## config.mk

```make
export PLATFORM = ihp-sg13g2
export DESIGN_NAME = turn_control_flat
export DESIGN_NICKNAME = d
export VERILOG_FILES = /design/src/rtl/turn_control_if.sv /design/src/rtl/turn_control.sv /design/src/flat_wrapper.sv
export SDC_FILE = /design/constraint.sdc
export NUM_CORES = 1
export LEC_CHECK = 0
export ABC_AREA = 1
export BUFFER_PORTS_ARGS = -buffer_cell sg13g2_buf_4
export CAP_MARGIN = 40
export CORE_UTILIZATION = 59
export CTS_CLUSTER_SIZE = 5
export DETAILED_ROUTE_END_ITERATION = 10
export HOLD_SLACK_MARGIN = 0.08
export PLACE_DENSITY = 0.82
export SETUP_SLACK_MARGIN = 0.5
export SKIP_LAST_GASP = 1
export SLEW_MARGIN = 20
export SYNTH_ARGS = -nofsm -noshare
export SYNTH_HDL_FRONTEND = slang
export SYNTH_SLANG_ARGS = --single-unit
```

## constraint.sdc

```tcl
create_clock -name clk60MHz -period 1.82 [get_ports clk60MHz]
set_clock_uncertainty 0.2 [all_clocks]
set_input_delay 0.182 -clock clk60MHz [delete_from_list [all_inputs] [get_ports clk60MHz]]
set_output_delay 0.182 -clock clk60MHz [all_outputs]
set_load 0.05 [all_outputs]
```

## src/rtl/turn_control_if.sv

```systemverilog
`default_nettype none
// ============================================================================
// Module      : turn_control_if
// Description : Ready/throw/game-over inputs and turn status outputs of the
//               turn controller.
// Revision    : 1.0 - initial release
// ============================================================================
interface turn_control_if;
  logic       local_ready;
  logic       remote_ready;
  logic       current_player;
  logic       throw_done;
  logic       remote_throw_done;
  logic       game_over;
  logic       game_started;
  logic       active_player;
  logic       my_turn;
  logic [3:0] seconds_left;
  logic [7:0] turn_count;
  logic       timeout;

  modport master (
    output local_ready, remote_ready, current_player,
           throw_done, remote_throw_done, game_over,
    input  game_started, active_player, my_turn,
           seconds_left, turn_count, timeout
  );

  modport slave (
    input  local_ready, remote_ready, current_player,
           throw_done, remote_throw_done, game_over,
    output game_started, active_player, my_turn,
           seconds_left, turn_count, timeout
  );
endinterface
`default_nettype wire

```

## src/rtl/turn_control.sv

```systemverilog
`default_nettype none
// ============================================================================
// Module      : turn_control
// Description : Two-player turn sequencer with a per-turn seconds countdown,
//               turn counter and timeout pulse.
// Revision    : 1.0 - initial release
// ============================================================================
module turn_control #(
  parameter int CLK_HZ       = 60_000_000,
  parameter int TURN_SECONDS = 10
) (
  input  logic           clk60MHz,
  input  logic           rst,
  turn_control_if.slave  bus
);

  localparam int c_PRE_W = (CLK_HZ > 1) ? $clog2(CLK_HZ) : 1;
  localparam logic [c_PRE_W-1:0] c_PRE_MAX = c_PRE_W'(CLK_HZ - 1);
  localparam logic [c_PRE_W-1:0] c_PRE_ONE = c_PRE_W'(1);
  localparam logic [3:0]         c_TURN    = 4'(TURN_SECONDS);

  typedef enum logic [1:0] {
    WAIT_READY = 2'd0,
    P1_TURN    = 2'd1,
    P2_TURN    = 2'd2,
    OVER       = 2'd3
  } state_t;

  state_t             r_state;
  logic [c_PRE_W-1:0] r_prescaler;
  logic               r_local_player;
  logic               r_game_started;
  logic               r_active_player;
  logic               r_my_turn;
  logic [3:0]         r_seconds_left;
  logic [7:0]         r_turn_count;
  logic               r_timeout;

  logic       w_tick;
  logic       w_throw;
  logic       w_expire;
  logic       w_next_player;
  logic [7:0] w_count_inc;

  assign w_tick        = (r_prescaler == c_PRE_MAX);
  // Only the side that owns the turn may end it with a throw.
  assign w_throw       = (bus.throw_done && r_my_turn) ||
                         (bus.remote_throw_done && !r_my_turn);
  assign w_expire      = w_tick && (r_seconds_left == 4'd1);
  assign w_next_player = ~r_active_player;
  assign w_count_inc   = (r_turn_count == 8'hFF) ? r_turn_count
                                                 : r_turn_count + 8'd1;

  always_ff @(posedge clk60MHz) begin
    if (rst) begin
      r_state         <= WAIT_READY;
      r_prescaler     <= '0;
      r_local_player  <= 1'b0;
      r_game_started  <= 1'b0;
      r_active_player <= 1'b0;
      r_my_turn       <= 1'b0;
      r_seconds_left  <= 4'd0;
      r_turn_count    <= 8'd0;
      r_timeout       <= 1'b0;
    end else begin
      r_timeout <= 1'b0;
      case (r_state)
        WAIT_READY: begin
          if (bus.local_ready && bus.remote_ready) begin
            r_state         <= P1_TURN;
            r_local_player  <= bus.current_player;
            r_game_started  <= 1'b1;
            r_active_player <= 1'b0;
            r_my_turn       <= (bus.current_player == 1'b0);
            r_seconds_left  <= c_TURN;
            r_prescaler     <= '0;
          end
        end
        P1_TURN, P2_TURN: begin
          if (bus.game_over) begin
            r_state     <= OVER;
            r_my_turn   <= 1'b0;
            r_prescaler <= '0;
          end else if (w_throw || w_expire) begin
            r_state         <= (r_state == P1_TURN) ? P2_TURN : P1_TURN;
            r_active_player <= w_next_player;
            r_my_turn       <= (w_next_player == r_local_player);
            r_seconds_left  <= c_TURN;
            r_prescaler     <= '0;
            r_turn_count    <= w_count_inc;
            // A throw landing on the expiry tick counts as a normal turn end.
            r_timeout       <= w_expire && !w_throw;
          end else begin
            if (w_tick) begin
              r_prescaler    <= '0;
              r_seconds_left <= r_seconds_left - 4'd1;
            end else begin
              r_prescaler <= r_prescaler + c_PRE_ONE;
            end
          end
        end
        OVER: begin
          r_my_turn <= 1'b0;
        end
        default: begin
          r_state <= WAIT_READY;
        end
      endcase
    end
  end

  assign bus.game_started  = r_game_started;
  assign bus.active_player = r_active_player;
  assign bus.my_turn       = r_my_turn;
  assign bus.seconds_left  = r_seconds_left;
  assign bus.turn_count    = r_turn_count;
  assign bus.timeout       = r_timeout;

endmodule
`default_nettype wire

```

## src/flat_wrapper.sv

```systemverilog
// flat-port wrapper written by rule: the top's interface ports become plain ports
module turn_control_flat 
#(
  parameter int CLK_HZ       = 60_000_000,
  parameter int TURN_SECONDS = 10
)
  (clk60MHz, rst, bus_local_ready, bus_remote_ready, bus_current_player, bus_throw_done, bus_remote_throw_done, bus_game_over, bus_game_started, bus_active_player, bus_my_turn, bus_seconds_left, bus_turn_count, bus_timeout);
  turn_control_if bus_i ();
  input  logic clk60MHz;
  input  logic rst;
  input wire logic [$bits(bus_i.local_ready)-1:0] bus_local_ready;
  input wire logic [$bits(bus_i.remote_ready)-1:0] bus_remote_ready;
  input wire logic [$bits(bus_i.current_player)-1:0] bus_current_player;
  input wire logic [$bits(bus_i.throw_done)-1:0] bus_throw_done;
  input wire logic [$bits(bus_i.remote_throw_done)-1:0] bus_remote_throw_done;
  input wire logic [$bits(bus_i.game_over)-1:0] bus_game_over;
  output wire logic [$bits(bus_i.game_started)-1:0] bus_game_started;
  output wire logic [$bits(bus_i.active_player)-1:0] bus_active_player;
  output wire logic [$bits(bus_i.my_turn)-1:0] bus_my_turn;
  output wire logic [$bits(bus_i.seconds_left)-1:0] bus_seconds_left;
  output wire logic [$bits(bus_i.turn_count)-1:0] bus_turn_count;
  output wire logic [$bits(bus_i.timeout)-1:0] bus_timeout;
  assign bus_i.local_ready = bus_local_ready;
  assign bus_i.remote_ready = bus_remote_ready;
  assign bus_i.current_player = bus_current_player;
  assign bus_i.throw_done = bus_throw_done;
  assign bus_i.remote_throw_done = bus_remote_throw_done;
  assign bus_i.game_over = bus_game_over;
  assign bus_game_started = bus_i.game_started;
  assign bus_active_player = bus_i.active_player;
  assign bus_my_turn = bus_i.my_turn;
  assign bus_seconds_left = bus_i.seconds_left;
  assign bus_turn_count = bus_i.turn_count;
  assign bus_timeout = bus_i.timeout;
  turn_control #(.CLK_HZ(CLK_HZ), .TURN_SECONDS(TURN_SECONDS)) u_core (.clk60MHz(clk60MHz), .rst(rst), .bus(bus_i));
endmodule
```

; ---- Word-level counts from Yosys, hierarchy flattened
; Index checks and enable logic that the tools add are counted.
[totals]
output_inout_bits = 16
elab_cells = 73
inputBits = 8
ff_bits = 45
[op_classes]
n_eq_ne = 12
n_addsub = 3
bitwise_logic = 6
n_mux = 23
reduce_logical = 20
[ops]
columns = operator, n
row1 = 26-bit 2-to-1 mux, 4
row2 = 26-bit case mux with 2 select lines, 1
row3 = 26-bit by 1-bit adder with 26-bit output (second input constant), 1
row4 = 26-bit == test (second input constant), 1
row5 = 4-bit 2-to-1 mux, 4
row6 = 4-bit AND reduction, 3
row7 = 8-bit by 1-bit adder with 8-bit output (second input constant), 1
row8 = 8-bit == test (second input constant), 1
row9 = 2-bit 2-to-1 mux, 4
row10 = 4-bit case mux with 2 select lines, 1
row11 = 1-bit 2-to-1 mux, 6
row12 = 1-bit inverter, 6
row13 = 2-bit AND reduction, 3
row14 = 1-bit logical AND, 5
row15 = 2-bit == test (second input constant), 2
row16 = 4-bit by 1-bit == test with 1-bit output (second input constant), 1
row17 = 2-bit by 1-bit inequality test with 1-bit output (second input constant), 2
row18 = 2-bit case mux with 2 select lines, 1
row19 = 4-bit OR reduction, 1
row20 = 4-bit by 1-bit subtractor with 4-bit output (second input constant), 1
row21 = 3-bit by 1-bit inequality test with 1-bit output (second input constant), 1
row22 = 3-bit by 2-bit inequality test with 1-bit output (second input constant), 1
row23 = 1-bit case mux with 3 select lines, 1
row24 = 3-bit AND reduction, 1
row25 = other kinds (9), 11

; ---- Logic depth before layout (Yosys ltp)
; Gate-level depths: netlist (run 1).
[depth]
ltp_word = 7
ltp_mapped = 12
mapped_depth_nobuf = 11

; ---- Worst setup path after synthesis (run 1)
; No wires, ideal clock.
[synth_timing]
path_type = register -> register
start = register u_core.r_turn_count[0], in the netlist u_core.bus.turn_count[0]
end = register u_core.r_turn_count[3], in the netlist u_core.bus.turn_count[3]
path_buffers = 0
arrival_time_ps = 1196
setup_slack_ps = 308
setup_time_ps = 116
t_required_ps = 1504
period_less_slack_ps = 1512
path_stages_with_launch = 11
cell_sequence = dfrbpq_1 > nand2_1 > inv_1 > nand2_1 > nor2_1 > nand3_1 > nor2_1 > nand2_1 > nor2b_2 > a21oi_1 > and2_1
[synth_via]
elab_chain_cells = 3
elab_cells_between_ends = 4
classes_between = add/sub: 1 / eq/ne: 1 / bitwise: 1 / reduce/logical: 1
[synth_lines]
columns = item, line_no
row1 = start: declaration, turn_control.sv:36  ; logic [7:0] r_turn_count;
row2 = start signal: assignment, turn_control.sv:90  ; r_turn_count <= w_count_inc;
row3 = "parallel branches: the longest is 3 deep, another holds 8-bit by 1-bit adder with 8-bit output", -
; Several ways; the timed one is not identified.
; A chain may end at the register's enable or synchronous reset.

; ---- Worst setup path after layout (run 1)
[layout_timing]
start = register u_core.r_prescaler[9]
end = register u_core.r_prescaler[25]
[layout_via]
elab_chain_cells = 6
elab_cells_between_ends = 8
classes_between = add/sub: 1 / eq/ne: 1 / mux: 4 / reduce/logical: 2
[layout_lines]
columns = item, line_no
row1 = start: declaration, turn_control.sv:30  ; logic [c_PRE_W-1:0] r_prescaler;
row2 = start signal: assignment, turn_control.sv:98  ; r_prescaler <= r_prescaler + c_PRE_ONE;
row3 = "parallel branches: the longest is 3 deep, another holds 26-bit by 1-bit adder with 26-bit output", -
row4 = 26-bit 2-to-1 mux *, turn_control.sv:84  ; end else if (w_throw || w_expire) begin
row5 = 26-bit 2-to-1 mux *, turn_control.sv:80  ; if (bus.game_over) begin
row6 = 26-bit case mux with 2 select lines *, turn_control.sv:67  ; case (r_state)
; Every way passes the cells marked *.

==> run_results.csv, run 1 <==
group,metric,value,unit
outcome,run_status,"finished clean",
worst_setup_path,crit_arrival,1.42,ns
timing,layout_setup_ws,0.326,ns
synth,post_synth_and_or_nand_nor_area_fraction,32.8,%
worst_hold_path,holdCritPathClass,"input pin to flip-flop",
worst_hold_path,hold_path_depth,5,
clock_tree,root_buffer,"buf_4",
drt,drc_errors,0,
drt,detail_route.wl_per_cell,20.0,um
drt,vias_per_cell,5.43,
final_layout,layout.nets,453,
timing,grt_setup_unrepaired,"yes",
clock_tree,worstSkewPairLatency,0.24,ns
clock_tree,h-tree-depth,3,
final_layout,postLayoutCellArea,6010,um^2
drt,first_iter_violations,199,
worst_hold_path,min_from,"bus_local_ready",
synth,post_synthesis_area_per_instance,14.1,um^2
place,gp_routability_congestion,0.480,
final_layout,flow.area_growth_from_synthesis,37.6,%
synth,synthMostInstantiatedCell,"nand2_1",
place,dp_slack,0.160,ns
synth,yosysWarnings,1,
worst_setup_path,r2r.worst_path.cells,10,
place,dpl_cell_area,5100,um^2
worst_setup_path,rrSetupSlack,0.33,ns
clock_tree,number_of_buffers_inserted_during_clock_tree_synthesis,9,
timing,max_fanout_violation_count,0,
synth,ys_top_cells_by_area,"dfrbpq_1 (50%), nand2_1 (9.3%), nor2_1 (6.8%)",
global_routing,maximum_number_of_pins_on_one_net_before_global_route_repair,9,
synth,synth_top_area_share,50.5,%
floorplanning,floorplan.initialDensity,61.5,%
worst_setup_path,cp_data_required_time,1.75,ns
floorplanning,nWellTaps,0,
worst_setup_path,critical_path.startpoint_type,"flip-flop",
worst_setup_path,worstSetupPathType,"flip-flop to flip-flop",
floorplanning,rows,22,
floorplanning,dieWidth,121,um
synth,total_standard_cell_area_after_synthesis,4370,um^2
power,static-leakage-power,109,nW
synth,area_fraction_in_compound_gates_after_synthesis,9.22,%
worst_setup_path,cp_slowest_cell,"dfrbpq_2",
timing,final-setup-viol-count,0,
worst_setup_path,critPathTopFamily,"simple AND/OR/NAND/NOR gates",
flow_run,maxCapViolations,0,
synth,biggest_area_consumer_among_synthesized_cells,"dfrbpq_1",
worst_setup_path,worstReg2RegStart,"u_core.r_prescaler[9]$_SDFFE_PP0P_",
timing,report.final.hold_viol_count,0,
clock_tree,clkTransAtPathRegs,0.05,ns
clock_tree,clockBufferDepth,2,
synth,synth_cell_types,25,
timing,period_needed,1.49,ns
worst_setup_path,cp-end-kind,"flip-flop",
timing,final.setup.tns,0,ns
global_routing,grt_pass1_wl,14000,um
clock_tree,cts_tree,"built",
timing,max_freq,670,MHz
timing,final_report_max_slew_violation_count,0,
clock_tree,clk_sink_count,45,
floorplanning,ioPinCount,24,
drt,dr_total_vias,2436,
power,max-vdd-ir-drop,0.00983,V
place,count_of_input_and_output_buffers,23,
floorplanning,die-height,121,um
timing,worst_slew_pin_tran,0.185,ns
synth,synth_xor_xnor_area_share,1.66,%
global_routing,global_router_s_overall_resource_usage,8.73,%
timing,minimum_hold_slack,0.0823,ns
global_routing,total_congestion_overflow_after_global_routing,0,
synth,ys_top_cells_by_count,"nand2_1 (56), dfrbpq_1 (45), nor2_1 (41)",
place,dp_hpwl,5430,um
synth,yosys_register_bits,45,
power,p_per_area,453,nW/um^2
synth,largest_family_of_logic_cells_by_synthesized_area,"simple AND/OR/NAND/NOR gates",
final_layout,finalCoreUtilization,84.6,%
global_routing,vias_in_the_first_global_route,2302,
drt,wl,8970,um
timing,fin_crit_sh,82.1,%
drt,drt.antenna.violating_nets,0,
worst_setup_path,timing.rr.end,"u_core.r_prescaler[25]$_SDFFE_PP0P_",
final_layout,share_of_final_layout_standard_cells_stronger_than_drive_strength_1,30.3,%
worst_setup_path,crit_path_max_incr_delay,0.20,ns
worst_setup_path,critical_path_peak_fanout,4,
drt,dr.pass1.iters,5,
synth,yosys-mux-area-fraction,0,%
synth,yosys_most_used_dff,"dfrbpq_1",
global_routing,initial_antenna_violation_count,0,
final_layout,num_antenna_cells,0,
worst_setup_path,worstPathBufferInverterCount,1,
timing,slew_headroom,92.6,%
worst_setup_path,worstPathCellList,"nand2_2 > nor2_2 > nand2b_1 > nor3_2 > nand3_1 > nor3_2 > buf_1 > nand3_1 > nand2_1 > nor2_1",
floorplanning,design.core.area,7110,um^2
synth,seq_area_frac_synth,50.5,%
synth,synth_cells,309,
floorplanning,die_area,14600,um^2
worst_hold_path,holdPathEnd,"u_core.bus.game_started$_SDFFE_PP0P_",
## cells in the final DEF, fill, tap and decap left out, drive strengths merged
master | Yosys | final
buf | 4 | 93
nand2 | 61 | 61
tiehi | 1 | 45
dfrbpq | 45 | 45
nor2 | 44 | 44
inv | 39 | 42
a21oi | 26 | 26
nor3 | 21 | 21
o21ai | 16 | 16
nand3 | 13 | 13
nor2b | 12 | 12
nand2b | 5 | 5
and2 | 5 | 5
dlygate4sd3 | 0 | 4
nor4 | 4 | 4
nand4 | 3 | 3
xnor2 | 3 | 3
a22oi | 2 | 2
nand3b | 2 | 2
xor2 | 2 | 2
and3 | 1 | 1
## registers in the layout (all words and copies together) (netlist names)
signal and cells:
u_core.r_prescaler 26, u_core.bus.turn_count 8, u_core.bus.seconds_left 4, u_core.r_state 2, u_core.bus.active_player 1, u_core.bus.game_started 1, u_core.bus.my_turn 1, u_core.bus.timeout 1
u_core.r_local_player 1
## worst max-delay path by stage
stage,startpoint,cells past startpoint,slack [ns],end
global route,u_core.r_prescaler[1]$_SDFFE_PP0P_,10,0.22,u_core.r_prescaler[25]$_SDFFE_PP0P_
finish,u_core.r_prescaler[9]$_SDFFE_PP0P_,10,0.33,u_core.r_prescaler[25]$_SDFFE_PP0P_
global placement,u_core.r_prescaler[12]$_SDFFE_PP0P_,11,0.19,u_core.r_prescaler[4]$_SDFFE_PP0P_
floorplan,u_core.r_prescaler[1]$_SDFFE_PP0P_,9,0.41,u_core.r_prescaler[23]$_SDFFE_PP0P_
CTS,u_core.r_prescaler[6]$_SDFFE_PP0P_,10,0.36,u_core.r_prescaler[24]$_SDFFE_PP0P_
detailed placement,u_core.r_prescaler[12]$_SDFFE_PP0P_,11,0.16,u_core.r_prescaler[4]$_SDFFE_PP0P_
## cell families after synthesis
group	count (synthesis)
simple gates	171
flops	45
compound gates	44
buf+inv	43
xor+xnor	5
other cells	1
## timing repair
action / in CTS / in global routing
setup endpoints to repair: 41 / 43
hold buffers: 4 / 0
hold endpoints to repair: 21 / 0
gates resized for setup: 62 / 13
setup buffers: 36 / 14
pin swaps: 24 / 13
## worst reg2reg max path, delay by kind of cell, from the launching register on
family	cells	stage delay [ns]
and+or+nand+nor	9	0.87
DFF	1	0.20
buffers and inverters	1	0.12
## layout make-up
type / count / area (um^2)
clock buffer: 12 / 152
multi-input combinational: 220 / 2150
sequential: 45 / 2260
fill: 262 / 1090
inverter: 39 / 238
timing repair buffer: 85 / 875
clock inverter: 3 / 16.3
tie: 45 / 327
## power by group
group | internal (mW) | total, mW | switching, mW
registers | 1.46 | 1.52 | 0.0572
clock network | 0.205 | 0.433 | 0.228
logic | 0.293 | 0.773 | 0.479
## routing by layer
layer	up-vias	track usage [%]	wire length, um
Metal5	-	0	0
Metal3	114	12.0	3450
Metal1	1264	-	-
Metal4	0	0.164	697
Metal2	1058	24.2	4820
## metrics by stage
step	instances	total power [mW]
6_report	449	2.72
5_1_grt	449	2.85
4_1_cts	435	2.64
3_5_place_dp	380	2.11
3_3_place_gp	380	2.10
2_1_floorplan	353	1.93
(Power assumes the default switching activity.)
==> run 2, diff against run 1 <==
--- a/config.mk
+++ b/config.mk
@@ -5,14 +5,14 @@
 export SDC_FILE = /design/constraint.sdc
 export NUM_CORES = 1
 export LEC_CHECK = 0
-export ABC_AREA = 1
+export ABC_AREA = 0
 export BUFFER_PORTS_ARGS = -buffer_cell sg13g2_buf_4
 export CAP_MARGIN = 40
-export CORE_UTILIZATION = 59
+export CORE_UTILIZATION = 53
 export CTS_CLUSTER_SIZE = 5
 export DETAILED_ROUTE_END_ITERATION = 10
 export HOLD_SLACK_MARGIN = 0.08
-export PLACE_DENSITY = 0.82
+export PLACE_DENSITY = 0.77
 export SETUP_SLACK_MARGIN = 0.5
 export SKIP_LAST_GASP = 1
 export SLEW_MARGIN = 20
==> constraint.sdc (replaced) <==
create_clock -name clk60MHz -period 1.36 [get_ports clk60MHz]
set_clock_uncertainty 0.2 [all_clocks]
set_input_delay 0.136 -clock clk60MHz [delete_from_list [all_inputs] [get_ports clk60MHz]]
set_output_delay 0.136 -clock clk60MHz [all_outputs]
set_load 0.05 [all_outputs]
==> run_results.csv, run 2 <==
group,metric,value,unit
outcome,run_status,"complete, but fails checks",
outcome,violations,"negative hold slack, negative setup slack",
clock_tree,cts_hold_buffers,1,
floorplanning,nWellTaps,0,
power,p_total,3.02,mW
worst_hold_path,min_from,"bus_game_over",
place,gp_routability_congestion,0.488,
timing,slew_headroom,90.9,%
clock_tree,number_of_buffers_inserted_during_clock_tree_synthesis,9,
synth,post_synthesis_area_per_instance,16.0,um^2
synth,synth_cells,286,
drt,vias_per_cell,5.54,
synth,ys_top_cells_by_area,"dfrbpq_1 (48%), nor2_1 (6.7%), xnor2_1 (4.8%)",
timing,grt_setup_unrepaired,"yes",
final_layout,finalCoreUtilization,83.3,%
synth,synthMostInstantiatedCell,"dfrbpq_1",
global_routing,maximum_number_of_pins_on_one_net_before_global_route_repair,9,
worst_setup_path,critical_path.startpoint_type,"flip-flop",
synth,seq_area_frac_synth,48.2,%
worst_setup_path,r2r.worst_path.cells,7,
floorplanning,dieWidth,128,um
final_layout,area_of_combinational_cells_with_multiple_inputs,2410,um^2
timing,max_freq,589,MHz
timing,period_needed,1.70,ns
global_routing,grt_pass1_wl,15900,um
timing,layout_setup_ws,-0.337,ns
final_layout,final-instance-count-excl-fill,479,
synth,yosysWarnings,1,
floorplanning,die-height,128,um
final_layout,layout.cells.most_common_list,"buf_1 (84), tiehi (45), nor2_1 (30)",
timing,minimum_hold_slack,-0.0276,ns
final_layout,layout.nets,482,
drt,wl,10700,um
global_routing,busiest_layer,"Metal2",
clock_tree,clkTransAtPathRegs,0.05,ns
drt,drt.antenna.violating_nets,0,
clock_tree,cts_tree,"built",
floorplanning,rows,24,
clock_tree,worstSkewPairLatency,0.24,ns
final_layout,seq_area,2240,um^2
final_layout,max_reg_flops,26,
synth,total_standard_cell_area_after_synthesis,4580,um^2
place,dp_hpwl,7030,um
synth,synth_top_area_share,48.2,%
power,static-leakage-power,149,nW
worst_setup_path,critical_path_peak_fanout,4,
flow_run,maxCapViolations,0,
drt,detail_route.wl_per_cell,22.4,um
floorplanning,die_area,16400,um^2
timing,final.setup.tns,-10.42,ns
synth,yosys_most_used_dff,"dfrbpq_1",
final_layout,max_flop_register,"u_core.r_prescaler",
final_layout,num_antenna_cells,0,
worst_setup_path,timing.rr.end,"u_core.bus.turn_count[2]$_SDFFE_PP0P_",
worst_setup_path,cp-end-kind,"flip-flop",
drt,drc_errors,0,
clock_tree,h-tree-depth,3,
clock_tree,clk_sink_count,45,
power,max-vdd-ir-drop,0.00499,V
timing,report.final.hold_viol_count,1,
drt,dr.pass1.iters,4,
floorplanning,ioPinCount,24,
timing,final-setup-viol-count,43,
drt,first_iter_violations,168,
final_layout,final_common_cell,"buf_1",
worst_hold_path,holdPathEnd,"u_core.r_state[1]$_SDFFE_PP0P_",
power,p_per_area,431,nW/um^2
final_layout,share_of_final_layout_standard_cells_stronger_than_drive_strength_1,26.3,%
worst_setup_path,worstSetupPathType,"flip-flop to flip-flop",
timing,fin_crit_sh,125,%
clock_tree,clockBufferDepth,2,
synth,ys_top_cells_by_count,"dfrbpq_1 (45), nor2_1 (42), nand2_1 (23)",
synth,synth_cell_types,28,
worst_setup_path,crit_arrival,1.63,ns
final_layout,flow.area_growth_from_synthesis,52.9,%
floorplanning,design.core.area,8400,um^2
worst_hold_path,hold_path_depth,3,
global_routing,metal4_usage,0.292,%
global_routing,metal3_grt_util,12.3,%
global_routing,global_router_s_overall_resource_usage,8.76,%
synth,biggest_area_consumer_among_synthesized_cells,"dfrbpq_1",
worst_setup_path,cp_data_required_time,1.29,ns
global_routing,initial_antenna_violation_count,0,
worst_hold_path,holdCritPathClass,"input pin to flip-flop",
place,post-place-cells,438,
drt,dr_total_vias,2652,
floorplanning,floorplan.initialDensity,54.4,%
place,dp_slack,-0.342,ns
worst_setup_path,worstReg2RegStart,"u_core.r_prescaler[7]$_SDFFE_PP0P_",
global_routing,grt_use_metal2,23.9,%
timing,final_report_max_slew_violation_count,0,
worst_setup_path,rrSetupSlack,-0.34,ns
timing,worst_slew_pin_tran,0.227,ns
global_routing,vias_in_the_first_global_route,2600,
clock_tree,root_buffer,"buf_4",
final_layout,number_of_filler_instances_in_the_final_layout,301,
timing,max_fanout_violation_count,0,
synth,yosys_register_bits,45,
place,count_of_input_and_output_buffers,23,
global_routing,total_congestion_overflow_after_global_routing,0,
[run 2: cell families after synthesis]
logic type / share of synthesized area, %
simple gates: 28.6
flops: 48.2
compound gates: 9.04
xor+xnor: 7.61
buf+inv: 3.25
mux: 3.17
other cells: 0.159
[run 2: layer usage]
layer | wire [um] | up-vias | part of all wire [%]
Metal5 | 0 | - | 0
Metal4 | 575 | 0 | 5.4
Metal3 | 3940 | 99 | 37
Metal2 | 6210 | 1190 | 58
Metal1 | - | 1363 | -
[run 2: layout make-up]
class / instances / area share (%)
Multi-Input combinational cell: 217 / 34.5
Timing Repair Buffer: 141 / 25.2
Clock inverter: 3 / 0.233
Sequential cell: 45 / 32.0
Inverter: 15 / 1.17
Tie cell: 45 / 4.67
Clock buffer: 13 / 2.28
[run 2: per-stage QoR]
stage                     area, um^2  hold slack (ns)
after floorplan                 5030           0.0836
after global placement          5960           0.0893
after detailed placement        5960           0.0999
after CTS                       6680          -0.0579
after global routing            7000          -0.0520
final                           7000          -0.0276
[run 2: worst max path at each step]
stage	cells after the start	startpoint	to	slack, ns
floorplan	7	u_core.r_prescaler[4]$_SDFFE_PP0P_	u_core.bus.turn_count[2]$_SDFFE_PP0P_	-0.37
global placement	7	u_core.r_prescaler[11]$_SDFFE_PP0P_	u_core.bus.turn_count[2]$_SDFFE_PP0P_	-0.29
detailed placement	7	u_core.r_prescaler[11]$_SDFFE_PP0P_	u_core.bus.turn_count[6]$_SDFFE_PP0P_	-0.34
CTS	7	u_core.r_prescaler[4]$_SDFFE_PP0P_	u_core.bus.turn_count[2]$_SDFFE_PP0P_	-0.29
global route	7	u_core.r_prescaler[7]$_SDFFE_PP0P_	u_core.bus.turn_count[3]$_SDFFE_PP0P_	-0.41
finish	7	u_core.r_prescaler[7]$_SDFFE_PP0P_	u_core.bus.turn_count[2]$_SDFFE_PP0P_	-0.34
[run 2: critical path: stages, from the launching register on]
cell and delay (ns):
dfrbpq_1 0.19, and4_1 0.17, nand4_1 0.16, or4_1 0.26, a221oi_1 0.20, buf_2 0.14, and3_1 0.12, mux2_1 0.15
[run 2: what timing repair did]
| action | 4_1_cts | 5_1_grt |
|---|---|---|
| endpoints found under the setup margin | 61 | 61 |
| resized for setup | 69 | 29 |
| gates cloned | 0 | 0 |
| pin swaps | 25 | 14 |
| hold endpoints to repair | 29 | 28 |
| setup buffers | 11 | 13 |
[run 2: report_power, final]
part / switching [mW] / internal, mW / total, mW
clock network: 0.325 / 0.283 / 0.608
registers: 0.0242 / 1.84 / 1.87
logic: 0.275 / 0.267 / 0.542
